### src/rtl/guia_04_tt_scan.sv
// guia_04_tt_scan: scans the four {x,y} rows through five two-input functions and checks their truth tables
module guia_04_tt_scan (
  input  logic        clk,
  input  logic        reset,
  input  logic        start,
  input  logic [4:0]  s_in,
  output logic        x,
  output logic        y,
  output logic        busy,
  output logic        done,
  output logic [19:0] tt_out,
  output logic [4:0]  err_mask,
  output logic        pass
);
  typedef enum logic [1:0] {IDLE, APPLY, SAMPLE, DONE} state_t;
  localparam logic [19:0] EXP_TT = 20'h6FCE2;
  state_t      r_state, w_next;
  logic [1:0]  r_row, w_row_next;
  logic [1:0]  r_xy;
  logic [19:0] r_shadow, w_shadow_next;
  logic [19:0] r_tt;
  logic [4:0]  r_err, w_err;
  logic        r_pass;
  logic        w_last;
  assign w_last = (r_state == SAMPLE) && (r_row == 2'd3);
  always_comb begin
    w_next = r_state;
    w_row_next = r_row;
    case (r_state)
      IDLE: begin
        w_next = start ? APPLY : IDLE;
        w_row_next = 2'd0;
      end
      APPLY: w_next = SAMPLE;
      SAMPLE: begin
        w_next = (r_row == 2'd3) ? DONE : APPLY;
        w_row_next = (r_row == 2'd3) ? r_row : r_row + 2'd1;
      end
      default: w_next = IDLE;
    endcase
  end
  // the table committed on the last SAMPLE edge must already include row 3
  always_comb begin
    w_shadow_next = r_shadow;
    if (r_state == SAMPLE)
      for (int k = 0; k < 5; k++) w_shadow_next[4*k + int'(r_row)] = s_in[k];
    w_err = '0;
    for (int k = 0; k < 5; k++) w_err[k] = w_shadow_next[4*k +: 4] != EXP_TT[4*k +: 4];
  end
  always_ff @(posedge clk) begin
    if (reset) begin
      r_state  <= IDLE;
      r_row    <= 2'd0;
      r_xy     <= 2'd0;
      r_shadow <= '0;
      r_tt     <= '0;
      r_err    <= '0;
      r_pass   <= 1'b0;
    end else begin
      r_state  <= w_next;
      r_row    <= w_row_next;
      r_xy     <= (w_next == APPLY || w_next == SAMPLE) ? w_row_next : 2'd0;
      r_shadow <= w_shadow_next;
      if (w_last) begin
        r_tt   <= w_shadow_next;
        r_err  <= w_err;
        r_pass <= ~|w_err;
      end
    end
  end
  assign x        = r_xy[1];
  assign y        = r_xy[0];
  assign busy     = (r_state == APPLY) || (r_state == SAMPLE);
  assign done     = r_state == DONE;
  assign tt_out   = r_tt;
  assign err_mask = r_err;
  assign pass     = r_pass;
endmodule

### config.mk
export PLATFORM = asap7
export DESIGN_NAME = guia_04_tt_scan
export DESIGN_NICKNAME = d
export VERILOG_FILES = /design/src/rtl/guia_04_tt_scan.sv
export SDC_FILE = /design/constraint.sdc
export NUM_CORES = 1
export LEC_CHECK = 0
export BUFFER_PORTS_ARGS = -buffer_cell BUFx4_ASAP7_75t_R
export CAP_MARGIN = 10
export CORE_MARGIN = 0.75
export CORE_UTILIZATION = 52
export CORNER = TC
export DETAILED_ROUTE_END_ITERATION = 12
export HOLD_SLACK_MARGIN = 2.0
export PLACE_DENSITY_LB_ADDON = 0.3
export SYNTH_ARGS = -nofsm -noshare
export SYNTH_HDL_FRONTEND = slang
export SYNTH_SLANG_ARGS = --single-unit
### constraint.sdc
# times in ps, capacitances in fF
create_clock -name clk -period 776 [get_ports clk]
set_input_delay 77.6 -clock clk [delete_from_list [all_inputs] [get_ports clk]]
set_output_delay 77.6 -clock clk [all_outputs]
set_load 1 [all_outputs]
==> results of run 1 <==
[Yosys cell counts, drive strengths merged]
cell,n
DFFHQN,51
INV,40
NAND2,29
OA211,23
NOR2,17
BUF,15
AO21,12
AND2,8
AND3,7
OA21,7
OR4,7
AND4,6
OR3,6
AND5,5
AOI21,4
OAI21,4
AO221,1
AOI211,1
NOR3,1
OR2,1
XOR2,1
[sequential cells by signal, indices dropped and copies added (netlist names)]
name	flops
r_state	2
r_xy	2
tt_out	20
r_row	2
err_mask	5
pass	1
r_shadow	19
[critical path, stage by stage, from the launching register on]
cell	delay [ps]
DFFHQNx1	105
NOR2x2	37
AND3x4	65
OA21x2	41
AND5x2	43
AND4x1	31
AO21x2	21
[path summary, 6_finish.rpt]
kind | startpoint | to | slack [ps] | cells after the start
max | r_state[1] | pass | 413 | 6
min | s_in[3] | r_shadow[14] | 48 | 3
max reg2reg | r_state[1] | pass | 413 | 6
min reg2reg | err_mask[3] | err_mask[3] | 60 | 1
[layout by cell type, fill, tap and decap left out, drive strengths merged, types with 8 or more instances in the layout]
cell type | netlist | routed
BUF | 15 | 44
AND2 | 8 | 8
NAND2 | 29 | 29
AO21 | 12 | 12
OA211 | 23 | 23
NOR2 | 17 | 17
DFFHQN | 51 | 51
INV | 40 | 41
[power groups by stage]
stage	Sequential [µW]	Clock (µW)	Combinational, µW
2_1_floorplan	82.5	0	8.42
3_3_place_gp	83.4	0	9.00
3_5_place_dp	83.4	0	9.01
4_1_cts	79.7	48.9	9.03
5_1_grt	79.9	50.8	9.46
6_report	79.8	48.3	9.08
[layer usage]
| layer | routed length [µm] | part of all wire (%) | track usage (%) | vias to the layer above |
|---|---|---|---|---|
| M1 | - | - | - | 873 |
| M2 | 213 | 39 | 18.35 | 1106 |
| M3 | 264 | 48 | 15.71 | 134 |
| M4 | 58 | 11 | 3.474 | 24 |
| M5 | 16 | 2.9 | 2.082 | 0 |
| M6 | 0 | 0 | 0 | 0 |
| M7 | 0 | 0 | 0 | - |
[cells by family (layout without fill, tap and decap cells)]
kind of cell | Yosys count | count (layout) | share of synthesized area (%)
AOI/OAI and AO/OA | 52 | 52 | 17.46
xor gates and xnor gates | 1 | 1 | 0.4850
buffers and inverters | 55 | 85 | 9.965
DFF | 51 | 51 | 44.97
and+or+nand+nor | 87 | 87 | 27.12
[metrics by stage]
stage,worst slack (ps),power [µW]
final,413.2,137.1
after global routing,403.9,140.1
after CTS,416.9,137.7
after detailed placement,424.2,92.41
after global placement,429.0,92.39
after floorplan,496.5,90.91
[final cells by class]
type                            instances  area (µm²)
Clock buffer                            7      0.9185
Tap cell                               58       1.691
Timing Repair Buffer                   37       3.776
Fill cell                             347       24.06
Clock inverter                          1      0.1021
Inverter                               40       1.837
Sequential cell                        51       14.87
Multi-Input combinational cell        140       14.90
==> results.cfg, run 1 <==
[timing]
slew_headroom_pct = 44.91
rsz0062_at_grt = no
worst_slew_pin_slew_ps = 176.3
post-route-min-period_ps = 362.8
tns_ps = 0
setup_violations = 0
fin_skew_ps = 6.222
max_freq_ghz = 2.756
finalHoldViolations = 0
post-route-period-util_pct = 46.75
drv_slew = 0
whs_ps = 47.65

[global_routing]
grt_pass1_vias = 2018
grt_max_degree = 40
track_usage_pct = 8.113
grt_overflow_total = 0
grt_pass1_wl_um = 916

[cells_and_area]
nets = 283
drive_gt1_share_pct = 36.96
num_antenna_cells = 0
post-route-util_pct = 61.29
syn2layout_area_growth_pct = 15.21
final_area_um2 = 38.10
final_cells = 334

[clocking]
cts_sinks = 51
cts_made_buffers = 5
cts_tree = done
postCtsSetupRepairBufs = 0
hold_buffers = 0
cts.clk_slew.worst_paths_ps = 47
cts-root-buf = BUFx2
cts_resized = 0
clk_latency_ps = 60
htree_num_levels = 2
cts_buffer_depth = 2

[power_and_ir_drop]
power_frac_comb_pct = 6.6
ir_worst_vdd_uv = 1008
clockPowerShare_pct = 35.2
sequentialPowerShare_pct = 58.2
p_int_uw = 104.4
p_per_area_nw_per_um2 = 3600
p_sw_share_pct = 23.81
leakage_uw = 0.03863
p_sw_uw = 32.66

[logic_synthesis]
netlist_top_cells_area = DFFHQNx1, OA211x2, NAND2x1
synth_area_per_cell_um2 = 0.1344
synth_nets = 254
netlist_area_um2 = 33.07
yosys_warnings = 1
synth_top_area_share_pct = 44.97
yosysSeqAreaShare_pct = 44.97
ys_ff_latch = 51
synth_cell_type_count = 32
yosys.area.top_type = DFFHQNx1
syn_inst = 246

[floorplan]
die_x_um = 9.474
initial_core_util_pct = 53.20
core_area_um2 = 62.15
fp.dieH_um = 9.474
die_area_um2 = 89.76
num_rows = 29
num_io_pins = 38

[route]
wl_per_cell_um = 1.653
totalWireLength_um = 552
drt-initial-drc-count = 38
drc_errors = 0
dr.pass1.iters = 4
vias_per_cell = 6.398
vias = 2137
postRouteAntennaNets = 0

[worst_setup_path]
end_kind = flip-flop
critPathArrivalTime_ps = 411
critical_path_class = reg2reg
path_max_fanout = 39
crit_required_ps = 824
crit_path_start_kind = flip-flop

[placement]
placedCellCount = 326
place_hpwl_um = 392.2
gp_congestion = 0.5354
placed_area_um2 = 37.08
portBuffers = 37

[status]
status = finished, final reports clean

[hold_path]
hold_class = in2reg

[job]
cap_violations = 0
Power figures use the tool's default switching activity.
==> inputs of run 2 (changes only) <==
ABC_AREA = 1   (was not set)
clock period = 350 ps   (was 776 ps; I/O delays follow)
==> run 2 against run 1 <==
Die area increased by 7.4%. Utilization increased by 1.1 points. Global-route usage decreased by 0.14 points.
==> results.cfg, run 2 <==
[logic_synthesis]
synth_top_area_share_pct = 42.14
synth_cell_type_count = 22
yosys.area.top_type = DFFHQNx1
netlist_area_um2 = 35.98
syn_inst = 280
synth_common_cells = DFFHQNx1, INVx1, OA21x2
synth_nets = 288
yosysSeqAreaShare_pct = 42.14
synth_area_per_cell_um2 = 0.1285
async_reset_ff_share_pct = 0
synth_compound_area_share_pct = 23.30
synth_comb_area_leader = simple AND/OR/NAND/NOR gates
synthSimpleGateAreaFrac_pct = 24.68
synth_flop_cell = DFFHQNx1
synthXorXnorAreaFrac_pct = 0
synth_most_common_cell = DFFHQNx1
yosys_warnings = 1
netlist_top_cells_area = DFFHQNx1, OA21x2, OAI21x1
ys_ff_latch = 52
synthAdderAreaFrac_pct = 0

[floorplan]
fp.dieH_um = 9.818
die_x_um = 9.818
initial_core_util_pct = 53.77
core_area_um2 = 66.92
die_area_um2 = 96.39
num_rows = 30
num_io_pins = 38

[timing]
max_freq_ghz = 3.146
post-route-period-util_pct = 90.83
rsz0062_at_grt = no
drv_slew = 0
finalHoldViolations = 0
post-route-min-period_ps = 317.9
slew_headroom_pct = 72.49
worst_slew_pin_slew_ps = 88.04
fin_skew_ps = 5.593
setup_violations = 0
tns_ps = 0

[route]
dr.pass1.iters = 2
drt-initial-drc-count = 28
totalWireLength_um = 588
postRouteAntennaNets = 0
vias = 2244
drc_errors = 0
vias_per_cell = 5.937
wl_per_cell_um = 1.556

[cells_and_area]
num_antenna_cells = 0
drive_gt1_share_pct = 35.53
layout_common_cells = DFFHQNx1, INVx1, BUFx4, OA21x2, NAND2x1
nets = 325
mostFrequentLayoutCell = DFFHQNx1
syn2layout_area_growth_pct = 16.05
fill_cells = 378
final_cells = 378

[job]
cap_violations = 0

[worst_setup_path]
crit_slowest_cell = DFFHQNx1
cp_cell_sequence = INVx4, NOR2x2, NAND2x2, INVx2, NAND2x1, OAI21x1, NAND2x1, NOR2x1, NAND3x1, AOI21x1
crit_required_ps = 409
critPathArrivalTime_ps = 377
slowest_delay_ps = 86
crit_path_start_kind = flip-flop
path_max_fanout = 11
end_kind = flip-flop
critical_path_class = reg2reg
cpMostUsedCell = NAND2x1

[clocking]
cts_tree = done
postCtsSetupRepairBufs = 0
cts_made_buffers = 5
cts_sinks = 52
cts_buffer_depth = 2
clk_latency_ps = 57
cts-root-buf = BUFx2
cts.clk_slew.worst_paths_ps = 45
hold_buffers = 0
htree_num_levels = 2
cts_resized = 0

[placement]
placedCellCount = 370
gp_congestion = 0.5313
place_hpwl_um = 447.4
portBuffers = 37

[power_and_ir_drop]
ir_worst_vdd_uv = 1746
p_per_area_nw_per_um2 = 7077
leakage_uw = 0.04296

[global_routing]
grt_pass1_wl_um = 985
grt_max_degree = 21
grt_pass1_vias = 2185
grt_overflow_total = 0
track_usage_pct = 7.971

[hold_path]
hold_class = in2reg

[status]
status = finished, final reports clean
run 2: layout make-up:
cell class / count / area (µm²) / share of cell area (%)
Multi-Input combinational cell: 165 / 17.26 / 41.34
Inverter: 49 / 2.245 / 5.377
Tap cell: 60 / 1.750 / 4.190
Sequential cell: 52 / 15.16 / 36.31
Timing Repair Buffer: 44 / 4.447 / 10.65
Clock buffer: 8 / 0.8894 / 2.130
run 2: final timing paths:
| kind | from | endpoint | slack (ps) | cells after the start |
|---|---|---|---|---|
| worst max-delay path | r_state[0] | pass | 32 | 10 |
| worst min register to register | err_mask[3] | err_mask[3] | 62 | 1 |
| worst max register to register | r_state[0] | pass | 32 | 10 |
| worst min-delay path | reset | tt_out[19] | 8 | 2 |
run 2: metrics by stage:
step | power, µW | hold WS (ps) | setup WS, ps | instance area, µm² | util, %
floorplan | 200.8 | 48.20 | 71.13 | 35.98 | -
global placement | 204.9 | 61.46 | 38.11 | 40.87 | 61.07
detailed placement | 205.0 | 61.33 | 33.29 | 40.87 | 61.07
CTS | 296.2 | 5.454 | 30.95 | 41.76 | 62.40
global route | 301.4 | 3.929 | 16.46 | 41.76 | 62.40
finish | 295.5 | 7.743 | 32.11 | 41.76 | 62.40
run 2: layer usage:
metal  share of wire (%)  wire length, µm  up-vias  GRT usage, %
M1                     -                -      942             -
M2                    42              248     1180         18.23
M3                    46              273      100         15.19
M4                   8.0               47       22         2.999
M5                   3.1               18        0         2.480
M6                     0                0        0             0
M7                     0                0        -             0
run 2: power breakdown:
part           total [µW]  internal (µW)  switching, µW
clock                98.9           43.7           55.1
sequential            177            176           1.46
combinational        19.5           6.90           12.6
run 2: critical path: cells and delay by family (launching register included):
family          cells  cell delay [ps]
flops               1               86
compound gates      2               30
buf+inv             2               53
simple gates        6              146
run 2: cells by family after synthesis:
group / Yosys count
simple gates: 88
buf+inv: 63
flops: 52
compound gates: 77
